==> config.mk <==
export PLATFORM = asap7
export DESIGN_NAME = mem_access_unit
export DESIGN_NICKNAME = d
export VERILOG_FILES = /design/src/rtl/rv32i_pkg.sv /design/src/rtl/load_store_align.sv /design/src/rtl/mem_access_unit.sv
export SDC_FILE = /design/constraint.sdc
export NUM_CORES = 1
export LEC_CHECK = 0
export BUFFER_PORTS_ARGS = -buffer_cell BUFx3_ASAP7_75t_R
export CAP_MARGIN = 0
export CORE_UTILIZATION = 50
export CORNER = WC
export CTS_CLUSTER_SIZE = 24
export DETAILED_ROUTE_END_ITERATION = 10
export GPL_TIMING_DRIVEN = 0
export HOLD_SLACK_MARGIN = 2.0
export PLACE_DENSITY = 0.85
export SETUP_SLACK_MARGIN = 15.0
export SYNTH_ARGS = -nofsm -noshare
export SYNTH_HDL_FRONTEND = slang
export SYNTH_SLANG_ARGS = --single-unit
export TNS_END_PERCENT = 1
==> constraint.sdc <==
# times in ps, capacitances in fF
create_clock -name clk -period 700 [get_ports clk]
set_input_delay 35 -clock clk [delete_from_list [all_inputs] [get_ports clk]]
set_output_delay 35 -clock clk [all_outputs]
set_load 1 [all_outputs]
==> src/rtl/rv32i_pkg.sv <==
// Shared RV32I definitions: load/store funct3 codes and the memory-stage FSM states.
package rv32i_pkg;

    localparam logic [2:0] F3_B  = 3'd0;
    localparam logic [2:0] F3_H  = 3'd1;
    localparam logic [2:0] F3_W  = 3'd2;
    localparam logic [2:0] F3_BU = 3'd4;
    localparam logic [2:0] F3_HU = 3'd5;

    typedef enum logic {
        ST_IDLE = 1'b0,
        ST_BUSY = 1'b1
    } mau_state_t;

endpackage

==> src/rtl/load_store_align.sv <==
// Combinational byte-lane logic for RV32I loads and stores: store byte enables
// and lane replication, load lane extraction with sign/zero extension, and the
// legality check (funct3 validity, alignment, conflicting rd/wr).
module load_store_align
    import rv32i_pkg::*;
(
    input  logic        i_mem_rd,
    input  logic        i_mem_wr,
    input  logic [2:0]  i_funct3,
    input  logic [1:0]  i_addr_lo,
    input  logic [31:0] i_store_data,
    input  logic [31:0] i_load_word,
    output logic [3:0]  o_be,
    output logic [31:0] o_store_lanes,
    output logic [31:0] o_load_data,
    output logic        o_illegal
);

    logic        w_size_b;
    logic        w_size_h;
    logic        w_size_w;
    logic        w_f3_ok;
    logic        w_misalign;
    logic [7:0]  w_byte;
    logic [15:0] w_half;

    // Decode access width from funct3 and flag anything the bus must not see
    always_comb begin
        w_size_b = 1'b0;
        w_size_h = 1'b0;
        w_size_w = 1'b0;
        case (i_funct3)
            F3_B, F3_BU: w_size_b = 1'b1;
            F3_H, F3_HU: w_size_h = 1'b1;
            F3_W:        w_size_w = 1'b1;
            default:     ;
        endcase
        // Stores have no unsigned variants, so only the low three codes are valid
        if (i_mem_wr) begin
            w_f3_ok = (i_funct3 == F3_B) || (i_funct3 == F3_H) || (i_funct3 == F3_W);
        end else begin
            w_f3_ok = w_size_b | w_size_h | w_size_w;
        end
        w_misalign = (w_size_h & i_addr_lo[0]) | (w_size_w & (i_addr_lo != 2'b00));
        o_illegal  = (i_mem_rd | i_mem_wr) &
                     ((i_mem_rd & i_mem_wr) | ~w_f3_ok | w_misalign);
    end

    // Byte enables and store data replicated so every enabled lane carries the value
    always_comb begin
        o_be          = 4'b0000;
        o_store_lanes = '0;
        if (w_size_b) begin
            o_be          = 4'b0001 << i_addr_lo;
            o_store_lanes = {4{i_store_data[7:0]}};
        end else if (w_size_h) begin
            o_be          = i_addr_lo[1] ? 4'b1100 : 4'b0011;
            o_store_lanes = {2{i_store_data[15:0]}};
        end else if (w_size_w) begin
            o_be          = 4'b1111;
            o_store_lanes = i_store_data;
        end
    end

    // Pick the addressed lane of the read word and extend it to 32 bits
    always_comb begin
        w_byte = i_load_word[7:0];
        case (i_addr_lo)
            2'd1:    w_byte = i_load_word[15:8];
            2'd2:    w_byte = i_load_word[23:16];
            2'd3:    w_byte = i_load_word[31:24];
            default: w_byte = i_load_word[7:0];
        endcase
        w_half = i_addr_lo[1] ? i_load_word[31:16] : i_load_word[15:0];
        case (i_funct3)
            F3_B:    o_load_data = {{24{w_byte[7]}}, w_byte};
            F3_BU:   o_load_data = {24'h000000, w_byte};
            F3_H:    o_load_data = {{16{w_half[15]}}, w_half};
            F3_HU:   o_load_data = {16'h0000, w_half};
            F3_W:    o_load_data = i_load_word;
            default: o_load_data = '0;
        endcase
    end

endmodule

==> src/rtl/mem_access_unit.sv <==
// RV32I memory-access stage: issues data-memory requests from EX/MEM with a
// req/ready handshake, stalls the front of the pipeline while a request is
// outstanding, and registers the stage result into MEM/WB.
module mem_access_unit
    import rv32i_pkg::*;
(
    input  logic        clk,
    input  logic        rst,
    input  logic        mem_rd,
    input  logic        mem_wr,
    input  logic        reg_wr,
    input  logic        mux_reg_wr,
    input  logic [2:0]  funct3,
    input  logic [31:0] ula_res,
    input  logic [31:0] val_B,
    input  logic [4:0]  rd,
    output logic        dmem_req,
    output logic        dmem_we,
    output logic [31:0] dmem_addr,
    output logic [3:0]  dmem_be,
    output logic [31:0] dmem_wdata,
    input  logic        dmem_ready,
    input  logic [31:0] dmem_rdata,
    output logic        stall,
    output logic        access_fault,
    output logic        wb_reg_wr,
    output logic        wb_mux_reg_wr,
    output logic [4:0]  wb_rd,
    output logic [31:0] wb_ula_res,
    output logic [31:0] wb_mem_data
);

    mau_state_t  r_state;
    logic        r_req;
    logic        r_we;
    logic [31:0] r_addr;
    logic [3:0]  r_be;
    logic [31:0] r_wdata;
    logic        r_fault;
    logic        r_wb_reg_wr;
    logic        r_wb_mux_reg_wr;
    logic [4:0]  r_wb_rd;
    logic [31:0] r_wb_ula_res;
    logic [31:0] r_wb_mem_data;

    logic        w_access;
    logic        w_illegal;
    logic [3:0]  w_be;
    logic [31:0] w_store_lanes;
    logic [31:0] w_load_data;

    assign w_access = mem_rd | mem_wr;

    // EX/MEM is frozen during BUSY, so the live inputs still describe the
    // in-flight access and can drive the load extractor on completion.
    load_store_align u_align (
        .i_mem_rd      (mem_rd),
        .i_mem_wr      (mem_wr),
        .i_funct3      (funct3),
        .i_addr_lo     (ula_res[1:0]),
        .i_store_data  (val_B),
        .i_load_word   (dmem_rdata),
        .o_be          (w_be),
        .o_store_lanes (w_store_lanes),
        .o_load_data   (w_load_data),
        .o_illegal     (w_illegal)
    );

    // Stall whenever this cycle's instruction cannot leave the stage yet
    always_comb begin
        if (r_state == ST_BUSY) begin
            stall = ~dmem_ready;
        end else begin
            stall = w_access & ~w_illegal;
        end
    end

    // Stage FSM with request registers, fault pulse and MEM/WB register
    always_ff @(posedge clk) begin
        if (rst) begin
            r_state         <= ST_IDLE;
            r_req           <= 1'b0;
            r_we            <= 1'b0;
            r_addr          <= '0;
            r_be            <= '0;
            r_wdata         <= '0;
            r_fault         <= 1'b0;
            r_wb_reg_wr     <= 1'b0;
            r_wb_mux_reg_wr <= 1'b0;
            r_wb_rd         <= '0;
            r_wb_ula_res    <= '0;
            r_wb_mem_data   <= '0;
        end else begin
            case (r_state)
                ST_IDLE: begin
                    r_fault <= w_access & w_illegal;
                    if (w_access && !w_illegal) begin
                        r_state         <= ST_BUSY;
                        r_req           <= 1'b1;
                        r_we            <= mem_wr;
                        r_addr          <= {ula_res[31:2], 2'b00};
                        r_be            <= w_be;
                        r_wdata         <= mem_wr ? w_store_lanes : '0;
                        r_wb_reg_wr     <= 1'b0;
                        r_wb_mux_reg_wr <= 1'b0;
                        r_wb_rd         <= '0;
                        r_wb_ula_res    <= '0;
                        r_wb_mem_data   <= '0;
                    end else begin
                        // A faulting access still retires, but must not write rd
                        r_wb_reg_wr     <= reg_wr & ~w_access;
                        r_wb_mux_reg_wr <= mux_reg_wr;
                        r_wb_rd         <= rd;
                        r_wb_ula_res    <= ula_res;
                        r_wb_mem_data   <= '0;
                    end
                end
                ST_BUSY: begin
                    r_fault <= 1'b0;
                    if (dmem_ready) begin
                        r_state         <= ST_IDLE;
                        r_req           <= 1'b0;
                        r_we            <= 1'b0;
                        r_addr          <= '0;
                        r_be            <= '0;
                        r_wdata         <= '0;
                        r_wb_reg_wr     <= reg_wr;
                        r_wb_mux_reg_wr <= mux_reg_wr;
                        r_wb_rd         <= rd;
                        r_wb_ula_res    <= ula_res;
                        r_wb_mem_data   <= mem_rd ? w_load_data : '0;
                    end else begin
                        r_wb_reg_wr     <= 1'b0;
                        r_wb_mux_reg_wr <= 1'b0;
                        r_wb_rd         <= '0;
                        r_wb_ula_res    <= '0;
                        r_wb_mem_data   <= '0;
                    end
                end
                default: begin
                    r_state <= ST_IDLE;
                    r_req   <= 1'b0;
                end
            endcase
        end
    end

    assign dmem_req      = r_req;
    assign dmem_we       = r_we;
    assign dmem_addr     = r_addr;
    assign dmem_be       = r_be;
    assign dmem_wdata    = r_wdata;
    assign access_fault  = r_fault;
    assign wb_reg_wr     = r_wb_reg_wr;
    assign wb_mux_reg_wr = r_wb_mux_reg_wr;
    assign wb_rd         = r_wb_rd;
    assign wb_ula_res    = r_wb_ula_res;
    assign wb_mem_data   = r_wb_mem_data;

endmodule

## After elaboration in Yosys (flattened, before gate mapping)

Cells that the tools add are included.

- Add/subtract/negate cells: 0
- Multiply operators: 0
- Divide/modulo/power cells: 0
- $lt $le $gt $ge: 0
- Equal/unequal tests: 9
- Shift operators: 1
- Muxes and demuxes: 48
- Bitwise logic cells: 18
- Reduce and logical (&&, ||, !) cells: 9

Operators with widths:

| cell | number |
|---|---|
| 32-bit 2-to-1 mux | 11 |
| 32-bit case mux with 2 select lines | 4 |
| 32-bit case mux with 5 select lines | 1 |
| 4-bit 2-to-1 mux | 6 |
| 8-bit case mux with 3 select lines | 1 |
| 16-bit 2-to-1 mux | 1 |
| 1-bit 2-to-1 mux | 14 |
| 1-bit case mux with 2 select lines | 6 |
| 5-bit 2-to-1 mux | 2 |
| 5-bit case mux with 2 select lines | 1 |
| 4-bit case mux with 2 select lines | 1 |
| 1-bit bitwise AND | 7 |
| 3-bit equality test, second input constant | 2 |
| 1-bit OR | 6 |
| 1-bit NOT | 5 |
| 2-bit equality test, second input constant | 2 |
| 2-bit inequality test, second input constant | 2 |
| 2-bit OR reduction | 2 |
| 1-bit by 2-bit left shift with 4-bit output, first input constant | 1 |
| 3-bit by 1-bit equality test with 1-bit output, second input constant | 1 |
| 3-bit by 2-bit equality test with 1-bit output, second input constant | 1 |
| 3-bit zero test | 1 |
| 2-bit by 1-bit equality test with 1-bit output, second input constant | 1 |
| 1-bit logical OR | 2 |
| other kinds (4) | 4 |

- Register bits: 143
- Latch bits: 0
- Bits in writable memories: 0
- Memory bits (read-only): 0
- Input port bits: 111
- Output and inout port bits: 143
- Word-level logic and storage cells: 97
- Memories kept: 0

## Depth between registers and ports, before layout

Gate-level depths: netlist of the first run.

- Word-level depth: 14
- Mapped depth: 8
- Mapped depth without buffers: 4

## Modules after synthesis

A second synthesis of the first run with hierarchy kept.

- Cells, all modules: 718
- Area, all modules: 95.149 sq um

By module, submodules not included:

| module | instances | cells an instance | area each (sq um) | seq. area each (sq um) |
|---|---|---|---|---|
| mem_access_unit | 1 | 549 | 78.280 | 41.116 |
| load_store_align | 1 | 169 | 16.869 | 0.000 |

## Worst setup path after synthesis of the first run

OpenSTA, ideal clock, no wires.

- Kind: reg2reg
- Start: register r_state
- End: register r_wb_mem_data[19], in the netlist wb_mem_data[19]
- Setup time: 28.3 ps
- Arrival: 354.5 ps
- Required time: 671.7 ps
- Setup slack: 317.2 ps
- Stages on the path, launching flop included: 6
- Path buffers: 1
- Period minus slack after synthesis: 382.8 ps
- Path through: DFFHQNx1 -> INVx1 -> AND5x1 -> AND2x2 -> BUFx2 -> OA21x2

- Longest elaborated chain between the ends: 2

Ends and longest elaborated chain:

| item | RTL line | source |
|---|---|---|
| start, declared | mem_access_unit.sv:33 | `mau_state_t r_state;` |
| start signal, assigned | mem_access_unit.sv:81 | `r_state <= ST_IDLE;` |
| start signal, assigned | mem_access_unit.sv:98 | `r_state <= ST_BUSY;` |
| start signal, assigned | mem_access_unit.sv:121 | `r_state <= ST_IDLE;` |
| 1-bit NOT | - |  |
| 32-bit case mux with 2 select lines (*) | mem_access_unit.sv:94 | `case (r_state)` |
| end signal, assigned | mem_access_unit.sv:131 | `r_wb_mem_data <= mem_rd ? w_load_data : '0;` |
| end, declared | mem_access_unit.sv:44 | `logic [31:0] r_wb_mem_data;` |

Mark *: on every way between the ends. The rest lies on a longest branch, timed or not.
A chain may end at the register's enable or synchronous reset.

## Final worst setup path of the first run

- Start: register r_state
- End: register r_wb_ula_res[22], in the netlist wb_ula_res[22]

- Longest elaborated chain between the ends: 2

Ends and longest elaborated chain:

| item | RTL line | source |
|---|---|---|
| 1-bit NOT | - |  |
| 32-bit case mux with 2 select lines (*) | mem_access_unit.sv:94 |  |
| end signal, assigned | mem_access_unit.sv:114 | `r_wb_ula_res <= ula_res;` |
| end signal, assigned | mem_access_unit.sv:130 | `r_wb_ula_res <= ula_res;` |
| end, declared | mem_access_unit.sv:43 | `logic [31:0] r_wb_ula_res;` |

Marked as above.

==> results.md, run 1 <==
Timing:
- For the pin with the worst max-slew slack, the measured transition is 110 ps.
- The hold violation count in the final report is 0.
- For the final database, setup skew stands at ~8.3 ps.
- The post-layout worst setup margin is roughly 260 ps.
- Of the available clock period, the critical path in the final layout requires a little over three fifths.
- The total negative slack is 0 ps.
- Setup violations remaining at the end of the flow were counted as 0.
- For this run, the top clock speed supported by timing is 2280 MHz.
- The shortest period the worst path allows is roughly 440 ps.
- Setup repair after global routing left no endpoint under its margin.
- The final-report max-slew violation count is 0.
- The worst pin sits at a relative slew slack of about two thirds.

Run:
- The tool flagged a number of max-cap violations equal to 0.

GRT:
- The total overflow left after global routing is 0.
- The first global-routing pass estimated between 3 and 4 mm of wire.
- The largest net degree at the start of global routing is 17.
- The via count of the first global-routing pass was ~7.5k.
- The global-route usage over all layers is between 10% and 20%.

Synthesis:
- After technology mapping, the gate count stands at around 650.
- The number of warnings printed during yosys synthesis is 1.
- The cell taking the most area after synthesis is DFFHQNx1_ASAP7_75t_R.
- The area share of the largest cell type after synthesis is 47.9%.
- After synthesis, the netlist uses 30 different library cells.
- The post-synthesis average cell area is around 0.13 sq um.
- After synthesis, flip-flops and latches occupy between 40% and 50% of the total area.
- The netlist area before placement is 85.9 sq um.
- Sorting the synthesized cells by area gives the leading types as DFFHQNx1_ASAP7_75t_R 48%, INVx1_ASAP7_75t_R 7.5%, AO32x1_ASAP7_75t_R 6.8%, AND2x2_ASAP7_75t_R 6.5%, OA21x2_ASAP7_75t_R 5.2%.
- Synthesis inferred 141 register bits.

Drt:
- The detailed-route vias per instance is approximately 6.3.
- After detailed routing, the average wire length per cell comes to 1.99 um.
- The routed design has roughly 2.6 mm of wire.
- The count of unresolved DRC violations after routing is 0.
- The iteration-0 DRC count of the detailed router is 160.
- The overall via count from detail_route is 8124.
- The remaining antenna violation count is 0.
- The number of iterations in the first detailed-routing pass is 4.

Hold path:
- The worst hold path belongs to the class input pin to register.
- The hold path startpoint is funct3[2].
- The hold-critical path endpoint is wb_mem_data[30].
- The worst hold path was traced through 4 stages.

Critical path:
- In this run the critical register-to-register path is launched from r_state.
- Along the worst path, the maximum fanout reaches 10.
- Setup slack on the worst reg-to-reg path comes out at 261 ps.
- By startpoint and endpoint, the worst setup path is classified as register to register.
- The type of destination of the critical path is a register.
- The required time at the worst-slack endpoint is between 800 and 900 ps.
- The arrival time at the worst endpoint is 540 ps.
- The startpoint class of the critical path is a register.
- The critical register-to-register path endpoint is wb_ula_res[22].
- The depth of the worst register-to-register path is 7.

Floorplan:
- The standard-cell row count is 48.
- The width of the die is 15.1 um.
- Once the floorplan was initialized, standard cells occupied about half of the core.
- The total core area is between 150 and 200 sq um.
- The die footprint is 228 sq um.
- The floorplan step set the die height to roughly 15 um.
- For this design the top-level I/O count stands at between 200 and 300.

Layout:
- The fraction of final layout cells with drive strength greater than 1 is 64.5%.
- The area growth from synthesis to layout is 58.2%.
- The most frequent standard cell in the layout excluding fill and tap cells is BUFx2_ASAP7_75t_R.
- The net count of the finished layout is ~1.3k.
- The number of antenna diodes in the final layout is 0.
- Cells fill between 80% and 90% of the core in the end.
- The final instance count without filler cells is 1292.
- The library cells used most frequently in the layout, excluding fill and tap cells, are 303 x BUFx2_ASAP7_75t_R, 279 x BUFx3_ASAP7_75t_R, 147 x INVx1_ASAP7_75t_R.

Placement:
- Prior to clock tree synthesis, the placed netlist has a worst setup slack of around 280 ps.
- The final weighted congestion of routability-driven global placement is between 0.5 and 0.6.
- The number of placed instances, taps included, is 998.
- In this run the tool buffered the top-level ports with ~250 buffer cells.
- Detailed placement ended at an HPWL of about 1.6 mm.

CTS:
- The clock slew at the register clock pins of the worst setup and hold paths is between 20 and 25 ps.
- The H-tree depth is 4.
- The longest clock path from root to sink contains 2 buffers.
- The cell sitting at the root of the clock tree is a BUFx4_ASAP7_75t_R.
- The clock reaches the later pin of the worst-skew pair after ~120 ps.
- The clock tree from TritonCTS is done.
- The number of buffers created by CTS is 17.
- The clock sink count is around 140.

Pwr:
- The total leakage power is 2050 nW.
- The total power per unit cell area is between 3000 and 4000 mW/mm^2.
- The total power consumption of the routed design is 502 uW.
- Across the VDD grid, the largest voltage drop is approximately 1500 uV.

Outcome:
- The flow ran to the end, and the final reports show no timing, DRC or antenna violations.
## metrics by stage
step                hold slack (ps)  area, sq um
floorplan                      28.8         86.0
global placement               61.4          110
detailed placement             61.1          110
CTS                           -30.6          132
global route                   2.65          136
finish                         2.43          136
## logic make-up (layout without fill, tap and decap cells)
| family | Yosys count | after routing | share of synthesized area (%) |
|---|---|---|---|
| AO/OA/AOI/OAI | 185 | 185 | 26.0 |
| buffers and inverters | 224 | 766 | 15.5 |
| flip-flops | 141 | 141 | 47.9 |
| other | 1 | 2 | 0.0509 |
| AND/OR/NAND/NOR | 102 | 102 | 10.6 |
## area by class of cell
| class | count | area [sq um] |
|---|---|---|
| Inverter | 147 | 6.43 |
| Tap cell | 96 | 2.80 |
| Buffer | 77 | 6.90 |
| Sequential cell | 141 | 41.1 |
| Fill cell | 664 | 33.4 |
| Tie cell | 2 | 0.0875 |
| Timing Repair Buffer | 510 | 40.8 |
| Multi-Input combinational cell | 287 | 31.4 |
| Clock inverter | 11 | 1.49 |
| Clock buffer | 21 | 4.88 |
## where the power goes
| group | leakage, nW | total [mW] | internal [mW] | switching (mW) |
|---|---|---|---|---|
| combinational | 1560 | 0.0939 | 0.0552 | 0.0372 |
| sequential | 371 | 0.202 | 0.199 | 0.00251 |
| clock | 121 | 0.206 | 0.124 | 0.0816 |
| total | 2050 | 0.502 | 0.378 | 0.121 |
## cell usage after synthesis
cell type	instances
AND2x2_ASAP7_75t_R	64
AND3x1_ASAP7_75t_R	21
AND4x1_ASAP7_75t_R	2
AND5x1_ASAP7_75t_R	1
AO211x2_ASAP7_75t_R	2
AO21x1_ASAP7_75t_R	20
AO221x2_ASAP7_75t_R	1
AO22x1_ASAP7_75t_R	25
AO22x2_ASAP7_75t_R	30
AO31x2_ASAP7_75t_R	2
AO32x1_ASAP7_75t_R	50
AOI211x1_ASAP7_75t_R	1
AOI221x1_ASAP7_75t_R	1
BUFx12f_ASAP7_75t_R	4
BUFx2_ASAP7_75t_R	41
BUFx3_ASAP7_75t_R	31
BUFx6f_ASAP7_75t_R	1
DFFHQNx1_ASAP7_75t_R	141
INVx1_ASAP7_75t_R	147
NAND2x1_ASAP7_75t_R	1
NOR2x1_ASAP7_75t_R	7
OA211x2_ASAP7_75t_R	5
OA21x2_ASAP7_75t_R	44
OA31x2_ASAP7_75t_R	1
OAI21x1_ASAP7_75t_R	3
OR2x2_ASAP7_75t_R	3
OR2x6_ASAP7_75t_R	1
OR3x1_ASAP7_75t_R	1
OR4x1_ASAP7_75t_R	1
TIELOx1_ASAP7_75t_R	1
## metal layers
metal	GRT usage, %	wire length (um)	vias up
M1	-	-	3189
M7	0	0	-
M4	4.63	318	151
M5	4.85	119	0
M2	27.2	847	4121
M6	0	0	0
M3	27.0	1280	663
## critical path, stage by stage (launching register included)
cell	delay [ps]
DFFHQNx1_ASAP7_75t_R	110
OAI21x1_ASAP7_75t_R	34
AO31x2_ASAP7_75t_R	56
OA21x2_ASAP7_75t_R	40
BUFx2_ASAP7_75t_R	49
BUFx2_ASAP7_75t_R	59
AND2x2_ASAP7_75t_R	41
BUFx2_ASAP7_75t_R	26
## repair_timing
item                      4_1_cts  5_1_grt
setup buffers                   0        0
gates resized for setup         0        0
hold buffers                  207       55
hold endpoints to repair      135       29
## how the worst max path moves through the flow
stage | from | end | slack, ps
6_report | r_state | wb_ula_res[22] | 261
3_3_place_gp | r_state | wb_rd[0] | 277
2_1_floorplan | r_state | wb_mem_data[19] | 317
3_5_place_dp | r_state | wb_mux_reg_wr | 279
4_1_cts | r_state | wb_ula_res[31] | 254
5_1_grt | r_state | wb_ula_res[28] | 246
## state kept, by name, summed over array words and instances, names as in the netlist
signal and cells:
access_fault 1, dmem_addr 30, dmem_be 4, dmem_req 1, dmem_wdata 32, dmem_we 1
r_state 1, wb_mem_data 32, wb_mux_reg_wr 1, wb_rd 5, wb_reg_wr 1, wb_ula_res 32
No activity file was read; power rests on OpenSTA's default activity.
==> inputs of run 2 (changes only) <==
--- a/config.mk
+++ b/config.mk
@@ -5,15 +5,16 @@
 export SDC_FILE = /design/constraint.sdc
 export NUM_CORES = 1
 export LEC_CHECK = 0
+export ABC_AREA = 1
 export BUFFER_PORTS_ARGS = -buffer_cell BUFx3_ASAP7_75t_R
 export CAP_MARGIN = 0
-export CORE_UTILIZATION = 50
+export CORE_UTILIZATION = 47
 export CORNER = WC
 export CTS_CLUSTER_SIZE = 24
 export DETAILED_ROUTE_END_ITERATION = 10
 export GPL_TIMING_DRIVEN = 0
 export HOLD_SLACK_MARGIN = 2.0
-export PLACE_DENSITY = 0.85
+export PLACE_DENSITY = 0.82
 export SETUP_SLACK_MARGIN = 15.0
 export SYNTH_ARGS = -nofsm -noshare
 export SYNTH_HDL_FRONTEND = slang
==> constraint.sdc (replaced) <==
# times in ps, capacitances in fF
create_clock -name clk -period 392 [get_ports clk]
set_input_delay 19.6 -clock clk [delete_from_list [all_inputs] [get_ports clk]]
set_output_delay 19.6 -clock clk [all_outputs]
set_load 1 [all_outputs]
==> run 2 against run 1 <==
  * First-iteration DRC count is 6.9% lower
  * Largest cell class unchanged
  * Largest power group is now sequential cells
  * Critical path type is now register to output pin
  * Die area rose by 19%
  * Critical endpoint is now stall
  * Synthesized cell count is 18% higher
  * Global-route usage decreased by 0.82 points
  * The run now ends with setup timing unresolved
  * Count of clock-buffer cells in the layout increased by 4
  * Worst hold slack gained 2.0 ps
  * Clock power up 76%
  * Utilization fell by 5.7 points
  * Combinational power rose by 120%
  * Clock skew shrank 1.8 ps
  * Critical path depth down 2
==> results.md, run 2 <==
Outcome:
- Status: finished, violations left (was finished clean).
- The final reports fail on setup timing.

Drt:
- The length of routed M3 wiring is 1.51 mm (was 1.28 mm).
- The detailed-route vias per instance was 6.20 (was 6.29).
- The iteration-0 DRC count of the detailed router is 149 (was 160).
- The top layer used by detailed routing is M5 (unchanged).
- The M4 wire length is 351 um (was 318 um).
- The number of iterations in the first detailed-routing pass is 4 (unchanged).
- The count of unresolved DRC violations after routing is 0 (unchanged).
- The routed length on M2 is 947 um (was 847 um).
- The remaining antenna violation count is 0 (unchanged).
- The average wire per cell in the routed design is 1.99 um (about the same).
- The overall via count from detail_route came to 9222 (was 8124).
- The total routed wirelength came to 2.96 mm (was 2.57 mm).

Layout:
- The number of diodes is 0 (unchanged).
- The number of filler cells placed in the layout is 880 (was 664).
- The relative area change from synthesis to final layout was 56.1% (was 58.2%).
- The multi-input combinational cell area is 45.7 sq um (was 31.4 sq um).
- The register cell area after layout came to 41.1 sq um (unchanged).
- The most frequent standard cell in the layout excluding fill and tap cells is BUFx2_ASAP7_75t_R (unchanged).
- The net count of the finished layout came to 1480 (was 1294).
- The utilization of the core after routing is 74.6% (was 80.3%).
- The fraction of final layout cells with drive strength greater than 1 came to 49.7% (was 64.5%).
- Commonest cells after routing, fill and taps aside: 358 x BUFx2_ASAP7_75t_R, 260 x BUFx3_ASAP7_75t_R, 161 x INVx1_ASAP7_75t_R (was 303 x BUFx2_ASAP7_75t_R, 279 x BUFx3_ASAP7_75t_R, 147 x INVx1_ASAP7_75t_R).

CTS:
- The clock slew at the register clock pins of the worst setup and hold paths is 23 ps (about the same).
- The number of buffers created by CTS is 17 (unchanged).
- The buffer levels on the longest clock path is 2 (unchanged).
- The clock tree from TritonCTS is done (unchanged).
- The clock sink count came to 141 (unchanged).
- The clock root buffer is BUFx4_ASAP7_75t_R (unchanged).
- The H-tree depth is 4 (unchanged).
- The worst-skew pair later-pin latency was 121 ps (was 123 ps).

Critical path:
- The critical register-to-register path endpoint is dmem_wdata[9] (was wb_ula_res[22]).
- The type of destination of the critical path is an output pin (was register).
- The startpoint of the worst-slack reg-to-reg timing path is r_state (unchanged).
- The depth of the worst register-to-register path was 8 (was 7).
- The startpoint class of the critical path is a register (unchanged).
- The maximum fanout along the worst path is 4 (was 10).
- The classification of the worst setup path is register to output pin (was register to register).
- The arrival time at the worst endpoint is 374 ps (was 540 ps).
- The required time at the worst-slack endpoint is 372 ps (was 801 ps).
- The register-to-register path setup slack was 2 ps (was 261 ps).

Floorplan:
- The effective utilization at floorplan is 47.8% (was 50.7%).
- The total core area is 206 sq um (was 169 sq um).
- The standard-cell row count is 53 (was 48).
- The number of ports placed on the die boundary came to 254 (unchanged).
- The width of the die is 16.5 um (was 15.1 um).
- The die footprint is 272 sq um (was 228 sq um).
- The vertical extent of the die is 16.5 um (was 15.1 um).

Timing:
- Unrepaired setup endpoints after global routing: yes (was no).
- The upper clock frequency limit is roughly 2500 MHz.
- The shortest period the worst path allows is between 300 and 400 ps.
- The final worst clock skew is 6.46 ps (was 8.29 ps).
- The count of endpoints failing setup in the final report was 1 (was 0).
- The transition at the pin with the smallest max-transition slack is 154 ps (was 110 ps).
- The final-report max-slew violation count came to 0 (unchanged).
- The hold violation count in the final report was 0 (unchanged).
- The post-layout worst setup margin is -1.91 ps (was 261 ps).
- The relative max-transition margin is 51.9% (was 65.5%).
- In the finished design, the share of the clock period the worst path needs comes to 100%.

Synthesis:
- The post-synthesis average cell area is 0.128 sq um (was 0.132 sq um).
- The sequential share of the synthesized area is 41.7% (was 47.9%).
- The number of different library cells in the post-synthesis netlist was 30 (unchanged).
- The netlist area before placement came to 98.6 sq um (was 85.9 sq um).
- The area share of the largest cell type after synthesis is 41.7% (was 47.9%).
- List of most frequent post-synthesis cells: 161 x INVx1_ASAP7_75t_R, 141 x DFFHQNx1_ASAP7_75t_R, 127 x NAND2x1_ASAP7_75t_R (was 147 x INVx1_ASAP7_75t_R, 141 x DFFHQNx1_ASAP7_75t_R, 64 x AND2x2_ASAP7_75t_R).
- The share of synthesized registers carrying an async set or reset was 0% (unchanged).
- The number of synthesized register bits is 141 (unchanged).
- The most frequent cell after synthesis is INVx1_ASAP7_75t_R (unchanged).
- The number of warnings printed during yosys synthesis is 1 (unchanged).
- The cell taking the most area after synthesis is DFFHQNx1_ASAP7_75t_R (unchanged).
- Area contributors post-synth: DFFHQNx1_ASAP7_75t_R 42%, NAND2x1_ASAP7_75t_R 11%, AOI21x1_ASAP7_75t_R 8.3%, INVx1_ASAP7_75t_R 7.1%, NAND3x1_ASAP7_75t_R 5.9% (was DFFHQNx1_ASAP7_75t_R 48%, INVx1_ASAP7_75t_R 7.5%, AO32x1_ASAP7_75t_R 6.8%, AND2x2_ASAP7_75t_R 6.5%, OA21x2_ASAP7_75t_R 5.2%).
- The main flop type after synthesis is DFFHQNx1_ASAP7_75t_R (unchanged).
- The instance count of the mapped netlist was 771 (was 653).

Hold path:
- The hold-critical path endpoint is dmem_wdata[7] (was wb_mem_data[30]).
- The hold path startpoint is funct3[1] (was funct3[2]).
- The count of cells along the worst hold path is 6 (was 4).
- The classification of the worst-slack hold path is input pin to register (unchanged).

Pwr:
- The worst supply voltage drop on vdd is 3670 uV (was 1510 uV).
- The total leakage power is 2090 nW (was 2050 nW).
- The total power per unit cell area was 6050 mW/mm^2 (was 3690 mW/mm^2).
- The total power consumption of the routed design is 931 uW (was 502 uW).

GRT:
- The global-route usage over all layers is 12.3% (was 13.1%).
- The wire length of the first global-routing pass is 4.19 mm (was 3.81 mm).
- The via count of the first global-routing pass came to 8381 (was 7511).
- The largest net degree at the start of global routing is 17 (unchanged).
- The global route total overflow was 0 (unchanged).

Placement:
- The placed wire-length estimate after detailed placement came to 1.87 mm (was 1.62 mm).
- The worst slack at placement came to -1.10 ps (was 279 ps).
- The count of port buffers added during placement is 248 (unchanged).
- The final weighted congestion of routability-driven global placement is 0.560 (was 0.563).

Run:
- The reported max-cap violation count is 0 (unchanged).
run 2: area by class of cell:
class                      count  area share, %
tap                          106           2.01
timing repair buffer         579           29.8
multi-input combinational    411           29.7
sequential                   141           26.7
clock inverter                 6          0.313
inverter                     165           4.74
clock buffer                  25           3.42
buffer                        52           3.21
tie                            2         0.0569
run 2: kinds of logic (layout without fill, tap and decap cells):
kind of cell	after synthesis	after routing	synth area share [%]
AOI/OAI and AO/OA	167	167	20.9
buffers and inverters	218	827	12.0
DFF	141	141	41.7
other	1	2	0.0444
and+or+nand+nor	244	244	25.3
run 2: critical path, cell delays in order, from the launching register on:
cell and delay (ps):
DFFHQNx1_ASAP7_75t_R 99, OA21x2_ASAP7_75t_R 49, NAND3x2_ASAP7_75t_R 29, NAND2x2_ASAP7_75t_R 21
BUFx6f_ASAP7_75t_R 29, BUFx6f_ASAP7_75t_R 24
run 2: what timing repair did:
| item | CTS | global route |
|---|---|---|
| endpoints found under the hold margin | 137 | 48 |
| gates resized for setup | 8 | 13 |
| hold buffers | 235 | 89 |
| endpoints found under the setup margin | 31 | 79 |
| setup buffers | 6 | 1 |
| pin swaps | 2 | 1 |
run 2: how the worst max path moves through the flow:
stage | startpoint | to | slack (ps)
6_report | r_state | stall | -2
5_1_grt | r_state | stall | -19
4_1_cts | r_state | stall | -0.3
3_5_place_dp | r_state | dmem_wdata[19] | -1
3_3_place_gp | r_state | dmem_wdata[17] | -3
2_1_floorplan | r_state | dmem_wdata[15] | 36
run 2: where the power goes:
| group | leakage (nW) | internal [mW] | switching, mW | total, mW |
|---|---|---|---|---|
| registers | 371 | 0.357 | 0.00429 | 0.362 |
| clock network | 117 | 0.225 | 0.136 | 0.362 |
| logic | 1610 | 0.103 | 0.103 | 0.207 |
| total | 2090 | 0.685 | 0.244 | 0.931 |
run 2: routing by layer:
metal / vias up / GRT usage [%]
M7: - / 0
M6: 0 / 0
M5: 0 / 3.91
M4: 168 / 4.34
M3: 674 / 25.5
M2: 4784 / 26.0
M1: 3596 / -
run 2: metrics by stage:
| stage | instance area, sq um | TNS (ps) | cells | hold WS [ps] |
|---|---|---|---|---|
| 6_report | 154 | -1.91 | 1487 | 4.46 |
| 5_1_grt | 154 | -97.3 | 1487 | 2.62 |
| 4_1_cts | 147 | -0.304 | 1397 | -70.9 |
| 3_5_place_dp | 123 | -3.06 | 1126 | 49.5 |
| 3_3_place_gp | 123 | -16.0 | 1126 | 49.3 |
| 2_1_floorplan | 98.6 | 0 | 772 | 23.8 |
==> inputs of run 3 (changes only) <==
--- a/config.mk
+++ b/config.mk
@@ -8,13 +8,14 @@
 export ABC_AREA = 1
 export BUFFER_PORTS_ARGS = -buffer_cell BUFx3_ASAP7_75t_R
 export CAP_MARGIN = 0
-export CORE_UTILIZATION = 47
+export CORE_UTILIZATION = 48
 export CORNER = WC
+export CTS_BUF_LIST = BUFx4_ASAP7_75t_R BUFx8_ASAP7_75t_R
 export CTS_CLUSTER_SIZE = 24
 export DETAILED_ROUTE_END_ITERATION = 10
 export GPL_TIMING_DRIVEN = 0
 export HOLD_SLACK_MARGIN = 2.0
-export PLACE_DENSITY = 0.82
+export PLACE_DENSITY = 0.84
 export SETUP_SLACK_MARGIN = 15.0
 export SYNTH_ARGS = -nofsm -noshare
 export SYNTH_HDL_FRONTEND = slang
==> run 3 against run 2 <==
  * Critical endpoint is now wb_mem_data[8]
  * Sequential power hardly changed
  * The flow now finishes without violations
  * Power down 10%
  * Wire length rose by 1.1%
  * Count of clock-buffer cells in the layout shrank 6
  * Register-to-register slack better by 8 ps
  * Final cell count decreased by 0.87%
  * Critical path type is now register to register
  * Maximum frequency is 3.1% higher
  * Non-clock buffer count down 12
  * Worst setup slack better by 12 ps
  * Sequential cell count is the same
==> results.md, run 3 (synthesized netlist as in run 2, its figures left out) <==
CTS:
- The worst-skew pair later-pin latency is 113 ps (was 121 ps).
- The clock slew at the register clock pins of the worst setup and hold paths is 26 ps (was 23 ps).
- The number of buffers created by CTS came to 17 (unchanged).
- The clock root buffer was BUFx4_ASAP7_75t_R (unchanged).
- The buffer levels on the longest clock path is 2 (unchanged).
- The clock sink count is 141 (unchanged).
- The H-tree depth is 4 (unchanged).
- The clock tree from TritonCTS is done (unchanged).

Layout:
- The register cell area after layout came to 41.1 sq um (unchanged).
- Commonest cells after routing, fill and taps aside: 341 x BUFx2_ASAP7_75t_R, 264 x BUFx3_ASAP7_75t_R, 161 x INVx1_ASAP7_75t_R (was 358 x BUFx2_ASAP7_75t_R, 260 x BUFx3_ASAP7_75t_R, 161 x INVx1_ASAP7_75t_R).
- The utilization of the core after routing is 75.8% (was 74.6%).
- The number of diodes was 0 (unchanged).
- The net count of the finished layout came to 1468 (was 1480).
- The most frequent standard cell in the layout excluding fill and tap cells is BUFx2_ASAP7_75t_R (unchanged).
- The fraction of final layout cells with drive strength greater than 1 is 49.4% (was 49.7%).
- The number of filler cells placed in the layout was 858 (was 880).
- The relative area change from synthesis to final layout came to 54.0% (was 56.1%).
- The final instance count without filler cells came to 1474 (was 1487).
- The multi-input combinational cell area is 45.7 sq um (about the same).

Drt:
- The count of unresolved DRC violations after routing is 0 (unchanged).
- The number of iterations in the first detailed-routing pass was 6 (was 4).
- The total routed wirelength is 3.00 mm (was 2.96 mm).
- The iteration-0 DRC count of the detailed router was 103 (was 149).
- The detailed-route vias per instance is 6.22 (was 6.20).
- The overall via count from detail_route is 9164 (was 9222).
- The remaining antenna violation count is 0 (unchanged).
- The average wire per cell in the routed design is 2.03 um (was 1.99 um).

GRT:
- The largest net degree at the start of global routing is 17 (unchanged).
- The wire length of the first global-routing pass was 4.23 mm (was 4.19 mm).
- The global-route usage over all layers is 12.6% (was 12.3%).
- The via count of the first global-routing pass is 8508 (was 8381).
- The global route total overflow is 0 (unchanged).

Placement:
- The count of port buffers added during placement is 248 (unchanged).
- The placed instance count came to 1124 (was 1126).
- The final weighted congestion of routability-driven global placement is 0.558 (was 0.560).
- The placed wire-length estimate after detailed placement was 1.89 mm (was 1.87 mm).

Floorplan:
- The total core area is 200 sq um (was 206 sq um).
- The die footprint was 267 sq um (was 272 sq um).
- The number of ports placed on the die boundary is 254 (unchanged).
- The effective utilization at floorplan is 49.2% (was 47.8%).
- The width of the die is 16.3 um (was 16.5 um).
- The vertical extent of the die is 16.3 um (was 16.5 um).
- The standard-cell row count is 52 (was 53).

Hold path:
- The classification of the worst-slack hold path was input pin to register (unchanged).

Timing:
- The share of the clock period used by the worst path is 97.5% (was 100%).
- The total negative slack was 0 ps (was -1.91 ps).
- The relative max-transition margin is 50.6% (was 51.9%).
- The worst hold slack across all endpoints came to 6.85 ps (was 4.46 ps).
- The shortest period the worst path allows is 382 ps (was 394 ps).
- The upper clock frequency limit is 2620 MHz (was 2540 MHz).
- The count of endpoints failing setup in the final report came to 0 (was 1).
- Unrepaired setup endpoints after global routing: yes (unchanged).
- The transition at the pin with the smallest max-transition slack is 158 ps (was 154 ps).
- The final-report max-slew violation count was 0 (unchanged).
- The final worst clock skew is 6.51 ps (was 6.46 ps).
- The hold violation count in the final report is 0 (unchanged).

Pwr:
- The total power consumption of the routed design was 837 uW (was 931 uW).
- The total leakage power is 2050 nW (was 2090 nW).
- The worst supply voltage drop on vdd is 2460 uV (was 3670 uV).
- The total power per unit cell area is 5510 mW/mm^2 (was 6050 mW/mm^2).

Critical path:
- The classification of the worst setup path was register to register (was register to output pin).
- The maximum fanout along the worst path is 6 (was 4).
- The type of destination of the critical path is a register (was output pin).
- The arrival time at the worst endpoint is 470 ps (was 374 ps).
- The register-to-register path setup slack was 10 ps (was 2 ps).
- The required time at the worst-slack endpoint came to 480 ps (was 372 ps).
- The startpoint class of the critical path is a register (unchanged).

Run:
- The reported max-cap violation count came to 0 (unchanged).

Outcome:
- Status: finished clean (was finished, violations left).
## run 3: changes by cell type in the layout (fill, tap and decap cells not counted), moves of 2 or more
cell                 previous run  this run
BUFx12f_ASAP7_75t_R             0         3
INVx4_ASAP7_75t_R               0         3
BUFx6f_ASAP7_75t_R             13         7
INVx3_ASAP7_75t_R               6         4
INVx2_ASAP7_75t_R               3         5
BUFx10_ASAP7_75t_R             17         0
BUFx24_ASAP7_75t_R              3         0
BUFx8_ASAP7_75t_R               0        17
BUFx2_ASAP7_75t_R             358       341
INVx5_ASAP7_75t_R               0         4
BUFx3_ASAP7_75t_R             260       264
## run 3: through the flow
stage	area, sq um	setup WS (ps)
floorplan	98.6	35.8
global placement	123	-7.56
detailed placement	123	-3.23
CTS	145	0.965
global route	152	3.03
finish	152	9.86
## run 3: final timing paths
check	cells past startpoint	from	to
max	7	r_state	wb_mem_data[8]
min	5	dmem_rdata[30]	wb_mem_data[6]
max reg2reg	7	r_state	wb_mem_data[8]
min reg2reg	3	dmem_wdata[23]	dmem_wdata[23]
## run 3: area by class of cell
type	count	share of cell area [%]
Tap cell	104	2.00
Clock buffer	19	2.09
Tie cell	2	0.0576
Sequential cell	141	27.1
Multi-Input combinational cell	411	30.1
Buffer	51	3.37
Clock inverter	13	0.740
Inverter	165	4.80
Timing Repair Buffer	568	29.7
## run 3: metal layers
layer | share of wire (%) | routed length [um] | vias to the layer above | GRT usage (%)
M5 | 4.5 | 136 | 0 | 4.09
M1 | - | - | 3573 | -
M7 | 0 | 0 | - | 0
M6 | 0 | 0 | 0 | 0
M4 | 11 | 344 | 155 | 4.80
M2 | 31 | 941 | 4704 | 25.1
M3 | 53 | 1570 | 732 | 26.9
## run 3: what timing repair did
action                                 4_1_cts  5_1_grt
pin swaps                                    2        4
setup buffers                                5        2
hold buffers                               234       78
endpoints found under the hold margin      137       56
gates cloned                                 0        1
setup endpoints to repair                   31       67
resized for setup                           14       15
## run 3: power breakdown
part | internal, mW | switching [mW]
clock network | 0.135 | 0.137
registers | 0.356 | 0.00448
logic | 0.100 | 0.103
## run 3: worst max-delay path, stage by stage (launching register included)
cell and delay (ps):
DFFHQNx1_ASAP7_75t_R 95, BUFx3_ASAP7_75t_R 43, INVx1_ASAP7_75t_R 22, NAND2x2_ASAP7_75t_R 24
OR4x1_ASAP7_75t_R 69, BUFx6f_ASAP7_75t_R 40, BUFx4f_ASAP7_75t_R 39, AOI21x1_ASAP7_75t_R 23
